## src/rtl/distributor_2bits_pkg.sv

```systemverilog
// Shared slot arithmetic and defaults for the 1:4 byte distributor.
`default_nettype none

package distributor_2bits_pkg;

  localparam int SLOT_W        = 2;
  localparam int NSLOTS        = 4;
  localparam int DEFAULT_WIDTH = 8;

  typedef logic [SLOT_W-1:0] slot_t;

  localparam slot_t LAST_SLOT = slot_t'(NSLOTS - 1);

  function automatic logic is_last_slot(input slot_t s);
    return s == LAST_SLOT;
  endfunction

endpackage

`default_nettype wire

```

## src/rtl/distributor_2bits_slot_counter.sv

```systemverilog
// Two-bit write-slot counter with a one-cycle wrap pulse when slot 3 advances to 0.
`default_nettype none

module slot_counter_2bits
  import distributor_2bits_pkg::*;
(
  input  logic  clk,
  input  logic  reset,
  input  logic  EN,
  input  logic  CLR,
  output slot_t counter,
  output logic  OV
);

  always_ff @(posedge clk) begin
    if (!reset) begin
      counter <= '0;
      OV      <= 1'b0;
    end else if (CLR) begin
      counter <= '0;
      OV      <= 1'b0;
    end else begin
      OV <= EN && is_last_slot(counter);
      if (EN) begin
        counter <= counter + slot_t'(1);
      end
    end
  end

endmodule

`default_nettype wire

```

## src/rtl/distributor_2bits.sv

```systemverilog
// 1:4 byte distributor: collects four accepted bytes and presents them as one
// parallel group on a valid/ready output handshake.
`default_nettype none

module distributor_2bits
  import distributor_2bits_pkg::*;
#(
  parameter int WIDTH = DEFAULT_WIDTH
) (
  input  logic             clk,
  input  logic             reset,
  input  logic             CLR,
  input  logic             in_valid,
  input  logic [WIDTH-1:0] in_data,
  output logic             in_ready,
  output logic             out_valid,
  input  logic             out_ready,
  output logic [WIDTH-1:0] number1,
  output logic [WIDTH-1:0] number2,
  output logic [WIDTH-1:0] number3,
  output logic [WIDTH-1:0] number4,
  output slot_t            slot,
  output logic             OV
);

  logic             accept;
  logic             last;
  logic [WIDTH-1:0] collect0;
  logic [WIDTH-1:0] collect1;
  logic [WIDTH-1:0] collect2;

  assign last = is_last_slot(slot);

  // Only the final byte of a group needs a free output stage; slots 0..2 keep filling.
  assign in_ready = reset && !CLR && !(last && out_valid && !out_ready);
  assign accept   = in_valid && in_ready;

  slot_counter_2bits u_slot_counter (
    .clk     (clk),
    .reset   (reset),
    .EN      (accept),
    .CLR     (CLR),
    .counter (slot),
    .OV      (OV)
  );

  always_ff @(posedge clk) begin
    if (!reset) begin
      collect0 <= '0;
      collect1 <= '0;
      collect2 <= '0;
    end else if (accept) begin
      case (slot)
        2'd0:    collect0 <= in_data;
        2'd1:    collect1 <= in_data;
        2'd2:    collect2 <= in_data;
        default: ;
      endcase
    end
  end

  // A completing group takes priority over consumption so back-to-back groups keep out_valid high.
  always_ff @(posedge clk) begin
    if (!reset) begin
      number1   <= '0;
      number2   <= '0;
      number3   <= '0;
      number4   <= '0;
      out_valid <= 1'b0;
    end else if (accept && last) begin
      number1   <= collect0;
      number2   <= collect1;
      number3   <= collect2;
      number4   <= in_data;
      out_valid <= 1'b1;
    end else if (out_valid && out_ready) begin
      out_valid <= 1'b0;
    end
  end

endmodule

`default_nettype wire

```

## config.mk

```make
export PLATFORM = asap7
export DESIGN_NAME = distributor_2bits
export DESIGN_NICKNAME = d
export VERILOG_FILES = /design/src/rtl/distributor_2bits_pkg.sv /design/src/rtl/distributor_2bits_slot_counter.sv /design/src/rtl/distributor_2bits.sv
export SDC_FILE = /design/constraint.sdc
export NUM_CORES = 1
export LEC_CHECK = 0
export BUFFER_PORTS_ARGS = -buffer_cell BUFx4_ASAP7_75t_R
export CAP_MARGIN = 10
export CORE_ASPECT_RATIO = 0.7
export CORE_UTILIZATION = 55
export CORNER = WC
export DETAILED_ROUTE_END_ITERATION = 8
export GPL_TIMING_DRIVEN = 0
export PLACE_DENSITY = 0.79
export SYNTH_ARGS = -nofsm -noshare
export SYNTH_HDL_FRONTEND = slang
export SYNTH_SLANG_ARGS = --single-unit
```

## constraint.sdc

```tcl
# times in ps, capacitances in fF
create_clock -name clk -period 420 [get_ports clk]
set_input_delay 42 -clock clk [delete_from_list [all_inputs] [get_ports clk]]
set_output_delay 42 -clock clk [all_outputs]
set_load 1 [all_outputs]
```

Word-level counts from Yosys, hierarchy flattened
Cells that the tools add are included.
- flip-flop bits (word level): 60
- latch bits: 0
- RAM bits: 0
- memory bits (read-only): 0
- input port bits: 13
- output and inout port bits: 37
- word-level logic and storage cells: 33
- memories: 0
- add/subtract/negate cells: 1
- multiply operators: 0
- div/mod/pow operators: 0
- magnitude comparators: 0
- eq/ne operators: 3
- shift operators: 0
- multiplexer cells: 2
- bitwise operators: 1
- reductions and logical operators: 16
- operators with widths (cell ; count):
    1-bit logical AND ; 7
    2-bit AND reduction ; 3
    2-bit equality test (second input constant) ; 2
    1-bit logical NOT ; 3
    2-bit by 1-bit adder with 2-bit output (second input constant) ; 1
    2-bit by 1-bit equality test with 1-bit output (second input constant) ; 1
    2-bit logical NOT ; 1
    1-bit two-way mux ; 2
    2-bit nonzero test ; 1
    2-bit OR reduction ; 1
    1-bit inverter ; 1

Depth between registers and ports, before layout
Gate-level depths: netlist of the first run.
- depth in word-level cells: 8
- gate-level depth with buffers: 7

Modules after synthesis
Synthesis of the first run repeated with hierarchy kept, for this count alone.
- cells, all modules: 291
- area, all modules: 35.634 um^2
- by module, submodules not included (module ; times used ; cells an instance ; area each (um^2) ; sequential area each (um^2)):
    distributor_2bits ; 1 ; 277 ; 33.840 ; 16.621
    slot_counter_2bits ; 1 ; 14 ; 1.793 ; 0.875

Least setup slack after synthesis of the first run
OpenSTA, ideal clock, no wires.
- path kind: register to register
- start: register u_slot_counter.counter[1]
- end: register collect1[5]
- data arrival time: 335.8 ps
- data required time: 393.2 ps
- setup slack: 57.4 ps
- stages on the path, launching flop included: 8
- buffers on the path: 3
- cell sequence: DFFHQNx1 -> INVx4 -> OR5x1 -> BUFx6f -> BUFx12f -> NAND2x1 -> OA211x2 -> BUFx6f
- cells in the longest elaborated chain, start to end: 7
- RTL lines (item ; RTL line ; text):
    start, declared ; distributor_2bits_slot_counter.sv:11 ; output slot_t counter,
    start signal, assigned ; distributor_2bits_slot_counter.sv:25 ; counter <= counter + slot_t'(1);
    2-bit equality test ; distributor_2bits_pkg.sv:15 ; return s == LAST_SLOT;
    1-bit logical AND (2 in series) ; distributor_2bits.sv:35 ; assign in_ready = reset && !CLR && !(last && out_valid && !out_ready);
    1-bit logical NOT ; distributor_2bits.sv:35 ;
    1-bit logical AND ; distributor_2bits.sv:35 ;
    1-bit logical AND ; distributor_2bits.sv:36 ; assign accept = in_valid && in_ready;
    2-bit AND reduction (no source line) (*) ; n/a ;
    end signal, assigned ; distributor_2bits.sv:55 ; 2'd1: collect1 <= in_data;
    end, declared ; distributor_2bits.sv:29 ; logic [WIDTH-1:0] collect1;
Mark *: on every way between the ends. The rest lies on a longest branch, timed or not.
A chain may end at the register's enable or synchronous reset.

Worst setup path in the final report of the first run
- start: register u_slot_counter.counter[1]
- end: output in_ready
- cells in the longest elaborated chain, start to end: 5
- RTL lines (item ; RTL line ; text):
    2-bit equality test ; distributor_2bits_pkg.sv:15 ;
    1-bit logical AND (2 in series) ; distributor_2bits.sv:35 ;
    1-bit logical NOT ; distributor_2bits.sv:35 ;
    1-bit logical AND ; distributor_2bits.sv:35 ;
    end, declared ; distributor_2bits.sv:15 ; output logic in_ready,
No other way between the ends.

==> results of run 1 <==
registers in the layout, summed over array words and instances (netlist names):
register                cells
collect2                    8
out_valid                   1
u_slot_counter.OV           1
number1                     8
u_slot_counter.counter      2
number3                     8
collect1                    8
collect0                    8
number4                     8
number2                     8
cells in the final DEF (no fill, tap or decap), drive strengths merged:
cell type	Yosys	layout
DFFHQN	60	60
INV	65	66
AO21	32	32
AND3	2	2
OR4	1	1
OR5	3	3
AND4	1	1
AND2	1	1
OA211	58	58
NAND2	25	25
OA21	1	1
BUF	79	143
NOR2	2	2
cells by family after synthesis:
group,share of synthesized area
simple gates,0.0771
flops,0.407
buf+inv,0.290
compound gates,0.225
metal layers:
metal / up-vias / part of all wire / global-route usage
M2: 1444 / 0.42 / 0.191
M3: 165 / 0.45 / 0.154
M5: 0 / 0.028 / 0.0207
M1: 1134 / - / -
M4: 35 / 0.099 / 0.0394
M6: 0 / 0 / 0
M7: - / 0 / 0
cell type report:
| type | instances | area, um2 | area share |
|---|---|---|---|
| Clock inverter | 1 | 0.0729 | 0.00142 |
| Sequential cell | 60 | 17.5 | 0.340 |
| Tap cell | 54 | 1.57 | 0.0306 |
| Clock buffer | 14 | 1.82 | 0.0354 |
| Inverter | 65 | 2.96 | 0.0575 |
| Multi-Input combinational cell | 126 | 13.0 | 0.252 |
| Buffer | 79 | 9.51 | 0.185 |
| Timing Repair Buffer | 50 | 5.07 | 0.0986 |
power groups by stage:
stage	clock network, uW	registers, uW	logic, uW
after floorplan	0	141	11.1
after global placement	0	141	16.5
after detailed placement	0	141	16.7
after CTS	112	135	16.8
after global routing	117	135	17.6
final	111	135	16.9
what timing repair did:
action / 4_1_cts / 5_1_grt
hold endpoints to repair: 0 / 1
setup buffers: 0 / 0
hold buffers: 0 / 1
endpoints found under the setup margin: 0 / 0
cells in the mapped netlist (all sizes together):
cell type / instances / share of area
NAND2: 25 / 0.052
NOR2: 2 / 0.0054
OA211: 58 / 0.16
OR5: 3 / 0.0081
AND2: 1 / 0.0020
AND4: 1 / 0.0027
OA21: 1 / 0.0024
INV: 65 / 0.069
AO21: 32 / 0.065
BUF: 79 / 0.22
AND3: 2 / 0.0041
OR4: 1 / 0.0024
DFFHQN: 60 / 0.41
worst max path at each step:
stage | from | to | slack (ps) | depth (start not counted)
5_1_grt | u_slot_counter.counter[1] | in_ready | 8 | 3
4_1_cts | u_slot_counter.counter[1] | in_ready | 24 | 3
3_5_place_dp | u_slot_counter.counter[1] | collect0[5] | 44 | 7
2_1_floorplan | u_slot_counter.counter[1] | collect1[5] | 57 | 7
3_3_place_gp | u_slot_counter.counter[1] | collect0[6] | 46 | 7
6_report | u_slot_counter.counter[1] | in_ready | 23 | 3
worst max-delay path, stage by stage, from the launching register on:
cell and delay (ps):
DFFHQNx1 121, OR4x1 73, AND3x1 30, BUFx4 39
through the flow:
| stage | worst slack (ps) | total power (uW) | util | cell area (um2) |
|---|---|---|---|---|
| floorplan | 57.4 | 152 | - | 42.9 |
| global placement | 46.4 | 157 | 0.645 | 49.5 |
| detailed placement | 44.1 | 158 | 0.645 | 49.5 |
| CTS | 23.8 | 264 | 0.670 | 51.4 |
| global route | 8.11 | 270 | 0.671 | 51.5 |
| finish | 22.7 | 263 | 0.671 | 51.5 |
==> results.toml, run 1 <==
[route]
m2_length_um = 318
via_per_inst = 6.19
drt-pass1-iter-count = 3
wirelength_um = 761
drc = 0
routed-via-count = 2778
dr_wl_m3_um = 345
wl_m4_um = 75
drt_iter0_drc = 88
post_drt_wl_per_cell_um = 1.69
drtAntennaViolNets = 0

[worst_hold_path]
hold_path.class = "in2reg"
whs_path_depth = 4
hold_path_end = "out_valid"
hold_start = "out_ready"

[setup_path]
worstReg2RegEnd = "collect0[5]"
critPathArrivalTime_ps = 355
cp-start-kind = "flip-flop"
r2r_slack_ps = 33
crit_path_end_kind = "output pin"
required_ps = 378
ff2ff_path_depth = 7
reg2reg_from = "u_slot_counter.counter[1]"
timing_worst_setup_path_type = "reg2out"
path_max_fanout = 4

[sta]
period_share = 0.946
finalSetupTns_ps = 0
tightest_slew_ps = 95.4
hold_viol_final = 0
drv_slew = 0
whs_ps = 28.0
fmax_mhz = 2520
period_minus_slack_ps = 397
skew_ps = 8.23
setup_viol = 0
rsz0062_at_grt = "false"
maxSlewHeadroom = 0.702

[status]
outcome = "finished clean"

[synth]
yosysSeqAreaShare = 0.407
synth_cells = 330
synth.distinct_cells = 20
ys_seq_elements = 60
yosys_warnings = 1
synth_area_um2 = 42.9
syn_avg_cell_area_um2 = 0.130
synthesis.nets = 343

[power_and_ir_drop]
clkPwrFrac = 0.423
power_per_cell_area_nw_per_um2 = 5110
combPwrFrac = 0.064
intPower_uw = 206
ir_worst_vdd_v = 0.00207
power.leakage_uw = 1.02
sw_frac_of_total = 0.214
power.switching_uw = 56.4
power_frac_seq = 0.513

[die]
fp.dieW_um = 12.6
dieArea_um2 = 118
fp.coreArea_um2 = 76.8
io_pins = 50
start_util = 0.559
placementRows = 27
dieHeight_um = 9.39

[grt]
grt-ovfl-total = 0
first_global_vias = 2606
grt_use_total = 0.0830
grt_max_degree = 11
grt_pass1_wl_um = 1230

[finish]
drive_gt1_frac = 0.534
final_cells = 449
nets = 404
area_growth_pct = 19.9
fillers = 408
diodes = 0

[job]
drv_cap = 0

[clocking]
cts_buffer_depth = 2
cts_tree = "done"
cts_root_buffer = "BUFx2"
clk_latency_ps = 93
clock_sinks = 60
htreeDepth = 3
cts_made_buffers = 9
clk_pin_slew_ps = 49
cts_resized = 0

[placement]
numPortBuffers = 49
dp_cells = 433
gp_congestion = 0.522
hpwl_um = 553
Note: power is estimated with default switching activity, not from simulation.
==> inputs of run 2 (changes only) <==
- ABC_AREA: unset -> 1
- GPL_TIMING_DRIVEN: 0 -> unset
==> run 2 against run 1 <==
Net effect:
- final area is 5.7% lower
- critical path depth increased by 1
- global-route usage fell by 0.32 points
- flip-flop and latch count is the same
- count of clock-buffer cells in the layout grew 2
- largest cell class is now multi-input combinational cells
- register-to-register slack got worse by 13 ps
- sequential share of layout area rose by 2.1 points
- sequential power is essentially flat
- first-iteration DRC count shrank 30%
- worst hold slack got worse by 16 ps
- clock skew is 0.56 ps higher
==> results.toml, run 2 <==
[synth]
synth_largest_area_cell = "DFFHQNx1"
synthTopCellsByCount = "64 x INVx1, 60 x DFFHQNx1, 57 x AOI21x1"
synth_flop_cell = "DFFHQNx1"
ys_seq_elements = 60
synth.area.top_cells = "DFFHQNx1 43%, AOI21x1 16%, OAI21x1 14%"
yosys_warnings = 1
synthesis.nets = 313
syn_avg_cell_area_um2 = 0.137
synth.distinct_cells = 20
async_flop_share = 0
synth_cells = 300
synth.most_common_cell = "INVx1"
yosysSeqAreaShare = 0.425
synth_top_area_frac = 0.425
synth_area_um2 = 41.1

[sta]
hold_viol_final = 0
fmax_mhz = 2490
period_share = 0.955
rsz0062_at_grt = "false"
whs_ps = 11.8
tightest_slew_ps = 221
drv_slew = 0
period_minus_slack_ps = 401
setup_viol = 0
finalSetupTns_ps = 0
maxSlewHeadroom = 0.308
skew_ps = 8.79

[route]
post_drt_wl_per_cell_um = 1.64
drt-pass1-iter-count = 2
drt_iter0_drc = 62
top_layer = "M5"
dr_wl_m3_um = 291
routed-via-count = 2695
m2_length_um = 297
drc = 0
wl_m4_um = 77
via_per_inst = 6.43
drtAntennaViolNets = 0
wirelength_um = 688

[finish]
final_cells = 419
drive_gt1_frac = 0.251
mostFrequentLayoutCell = "INVx1"
final_util = 0.674
nets = 375
diodes = 0
area_growth_pct = 18.0
fillers = 393
mostFrequentLayoutCells = "64 x INVx1, 59 x DFFHQNx1, 57 x AOI21x1, 49 x OAI21x1, 49 x BUFx4"

[power_and_ir_drop]
power_per_cell_area_nw_per_um2 = 4870
power.leakage_uw = 0.670
power_frac_seq = 0.566
clkPwrFrac = 0.367
finalPower_uw = 236
power.switching_uw = 54.6
combPwrFrac = 0.067
sw_frac_of_total = 0.231
ir_worst_vdd_v = 0.00212
intPower_uw = 181

[setup_path]
required_ps = 378
crit_chain = "BUFx12f > INVx1 > BUFx6f > BUFx4"
cp-start-kind = "flip-flop"
crit_buf_inv = 4
worstSetupStartpoint = "u_slot_counter.counter[1]"
reg2reg_from = "u_slot_counter.counter[1]"
cpLargestDelayFamily = "buffers and inverters"
cp_slowest_cell = "DFFHQNx2"
path_max_fanout = 19
timing_worst_setup_path_type = "reg2out"
slowest_delay_ps = 114
critPathArrivalTime_ps = 359
crit_path_end_kind = "output pin"

[die]
placementRows = 26
io_pins = 50
fp.dieW_um = 12.3
dieArea_um2 = 114
dieHeight_um = 9.24
fp.coreArea_um2 = 72.0
start_util = 0.571

[clocking]
clk_latency_ps = 90
cts_made_buffers = 9
clk_pin_slew_ps = 47
cts_root_buffer = "BUFx2"
cts_buffer_depth = 2
cts_tree = "done"
post-cts-setup-buffer-count = 0
htreeDepth = 3
clock_sinks = 60

[placement]
gp_congestion = 0.534
hpwl_um = 525
numPortBuffers = 49
dp_cells = 393

[status]
outcome = "finished clean"

[worst_hold_path]
hold_start = "out_ready"
hold_path.class = "in2reg"

[grt]
grt_pass1_wl_um = 1160
first_global_vias = 2570
grt_use_total = 0.0798
grt_max_degree = 39
grt-ovfl-total = 0

[job]
drv_cap = 0
run 2: routing by layer:
metal	track usage	up-vias
M1	-	1087
M2	0.193	1426
M3	0.137	149
M4	0.0383	33
M5	0.0247	0
M6	0	0
M7	0	-
run 2: final cells by class:
type,count,area (um2),share of cell area
inverter,67,2.97,0.0612
clock buffer,16,1.47,0.0303
multi-input combinational,155,18.2,0.376
tap,52,1.52,0.0312
timing repair buffer,69,6.85,0.141
sequential,60,17.5,0.361
run 2: final timing paths:
kind / endpoint / slack [ps] / cells past startpoint
setup / recovery: slot[1] / 19 / 4
hold / removal: out_valid / 12 / 3
setup reg to reg: collect2[5] / 20 / 7
hold reg to reg: number2[3] / 71 / 1
run 2: what timing repair did:
| item | CTS | global route |
|---|---|---|
| endpoints found under the hold margin | 11 | 7 |
| resized for setup | 5 | 3 |
| setup endpoints to repair | 1 | 1 |
| hold buffers | 7 | 3 |
| pin swaps | 0 | 0 |
run 2: power groups by stage:
| stage | clock network [uW] | logic (uW) | registers [uW] |
|---|---|---|---|
| global route | 91.7 | 16.6 | 134 |
| detailed placement | 0 | 14.7 | 140 |
| floorplan | 0 | 9.78 | 140 |
| finish | 86.7 | 15.9 | 134 |
| global placement | 0 | 14.5 | 140 |
| CTS | 87.5 | 15.6 | 134 |
run 2: cells by family after synthesis:
kind of cell	after synthesis	share of synthesized area
buf+inv	85	0.131
compound gates	116	0.322
simple gates	39	0.121
flops	60	0.425
run 2: per-stage QoR:
step	worst slack [ps]	instance area (um2)
2_1_floorplan	63.6	41.1
3_3_place_gp	47.4	46.1
3_5_place_dp	35.8	46.1
4_1_cts	3.82	48.2
5_1_grt	4.32	48.6
6_report	18.8	48.6
run 2: worst register-to-register path, stage by stage (launching register included):
cell and delay, ps:
DFFHQNx2 114, NOR2x1 32, AOI21x1 40, NAND2x2 34, BUFx2 55, INVx2 34, AO21x1 44, AOI21x1 18
==> inputs of run 3 (changes only) <==
- CORE_ASPECT_RATIO: 0.7 -> 2
==> run 3 against run 2 <==
Net effect:
- worst hold slack lost 6.6 ps
- first-iteration DRC count increased by 3.2%
- power up 5.5%
- via count down 6.1%
- global-route usage up 0.056 points
- final cell count is 7.9% higher
- sequential share of layout area fell by 0.71 points
==> results.toml, run 3 (synthesis results as in run 2) <==
[setup_path]
worstReg2RegEnd = "number4[0]"
timing_worst_setup_path_type = "reg2out"
required_ps = 378
critPathArrivalTime_ps = 350
r2r_slack_ps = 42
ff2ff_path_depth = 7
cp-start-kind = "flip-flop"
path_max_fanout = 4
reg2reg_from = "u_slot_counter.counter[1]"
crit_path_end_kind = "output pin"

[power_and_ir_drop]
power.leakage_uw = 0.675
power_per_cell_area_nw_per_um2 = 5040
finalPower_uw = 250
ir_worst_vdd_v = 0.00135

[sta]
period_share = 0.933
maxSlewHeadroom = 0.293
setup_viol = 0
period_minus_slack_ps = 392
fin_ws_ps = 28.3
drv_slew = 0
skew_ps = 4.75
fmax_mhz = 2550
tightest_slew_ps = 226
finalSetupTns_ps = 0
rsz0062_at_grt = "false"
hold_viol_final = 0

[clocking]
cts_resized = 0
post-cts-setup-buffer-count = 0
clock_sinks = 60
cts_buffer_depth = 2
cts_tree = "done"
cts-hold-fix-buffers = 0
clk_latency_ps = 88
cts_root_buffer = "BUFx4"
cts_made_buffers = 9
htreeDepth = 3
clk_pin_slew_ps = 29

[die]
fp.coreArea_um2 = 73.5
placementRows = 45
start_util = 0.560
io_pins = 50
dieHeight_um = 14.2
fp.dieW_um = 8.12
dieArea_um2 = 115

[route]
post_drt_wl_per_cell_um = 1.49
routed-via-count = 2530
drc = 0
drt_iter0_drc = 64
via_per_inst = 5.60
drtAntennaViolNets = 0
drt-pass1-iter-count = 3
wirelength_um = 672

[finish]
nets = 370
area_growth_pct = 20.3
final_util = 0.674
mostFrequentLayoutCell = "INVx1"
diodes = 0
mostFrequentLayoutCells = "64 x INVx1, 60 x DFFHQNx1, 58 x BUFx4, 57 x AOI21x1, 49 x OAI21x1"
drive_gt1_frac = 0.238

[grt]
grt_pass1_wl_um = 1160
first_global_vias = 2559
grt-ovfl-total = 0
grt_max_degree = 34
grt_use_total = 0.0804

[placement]
gp_congestion = 0.516
hpwl_um = 536
dp_slack_ps = 47.6
numPortBuffers = 49

[worst_hold_path]
hold_path_end = "u_slot_counter.counter[0]"
hold_start = "CLR"
hold_path.class = "in2reg"
whs_path_depth = 3

[job]
drv_cap = 0

[status]
outcome = "finished clean"
## run 3: changes by cell type in the layout (fill, tap and decap cells not counted), sizes merged
cell	change
BUF	-5
## run 3: per-layer routing
layer | track usage | wire, um | share of wire | vias to the layer above
M1 | - | - | - | 1077
M2 | 0.156 | 242 | 0.36 | 1328
M3 | 0.162 | 343 | 0.51 | 97
M4 | 0.0400 | 57 | 0.085 | 28
M5 | 0.0365 | 28 | 0.042 | 0
M6 | 0 | 0 | 0 | 0
M7 | 0 | 0 | 0 | -
## run 3: through the flow
step	cell area (um2)	instances	hold WS, ps
2_1_floorplan	41.1	300	53.1
3_3_place_gp	47.8	436	77.6
3_5_place_dp	47.8	436	77.9
4_1_cts	49.5	452	2.82
5_1_grt	49.5	452	1.10
6_report	49.5	452	5.13
## run 3: layout make-up
class	count	area, um2
clock buffers	16	1.74
multi-input cells	155	18.2
fillers	410	24.0
flip-flops and latches	60	17.5
well taps	90	2.62
inverters	67	2.97
repair buffers	64	6.43
## run 3: worst max path at each step
stage,depth (start not counted),end,startpoint,slack (ps)
after floorplan,8,collect2[0],u_slot_counter.counter[0],64
after global placement,6,collect0[1],u_slot_counter.counter[1],59
after detailed placement,7,number1[2],u_slot_counter.counter[1],48
after CTS,4,in_ready,u_slot_counter.counter[1],25
after global routing,4,in_ready,u_slot_counter.counter[1],13
final,4,in_ready,u_slot_counter.counter[1],28
## run 3: critical path, stage by stage (launching register included)
cell and delay, ps:
DFFHQNx1 101, NOR2x1 36, AOI21x1 36, BUFx2 48
BUFx4 41
## run 3: power by group
part           leakage, uW  total (uW)  switching (uW)  internal [uW]
logic                0.495        14.8            9.94           4.41
registers            0.151         135           0.547            134
clock network       0.0290         100            44.0           56.1
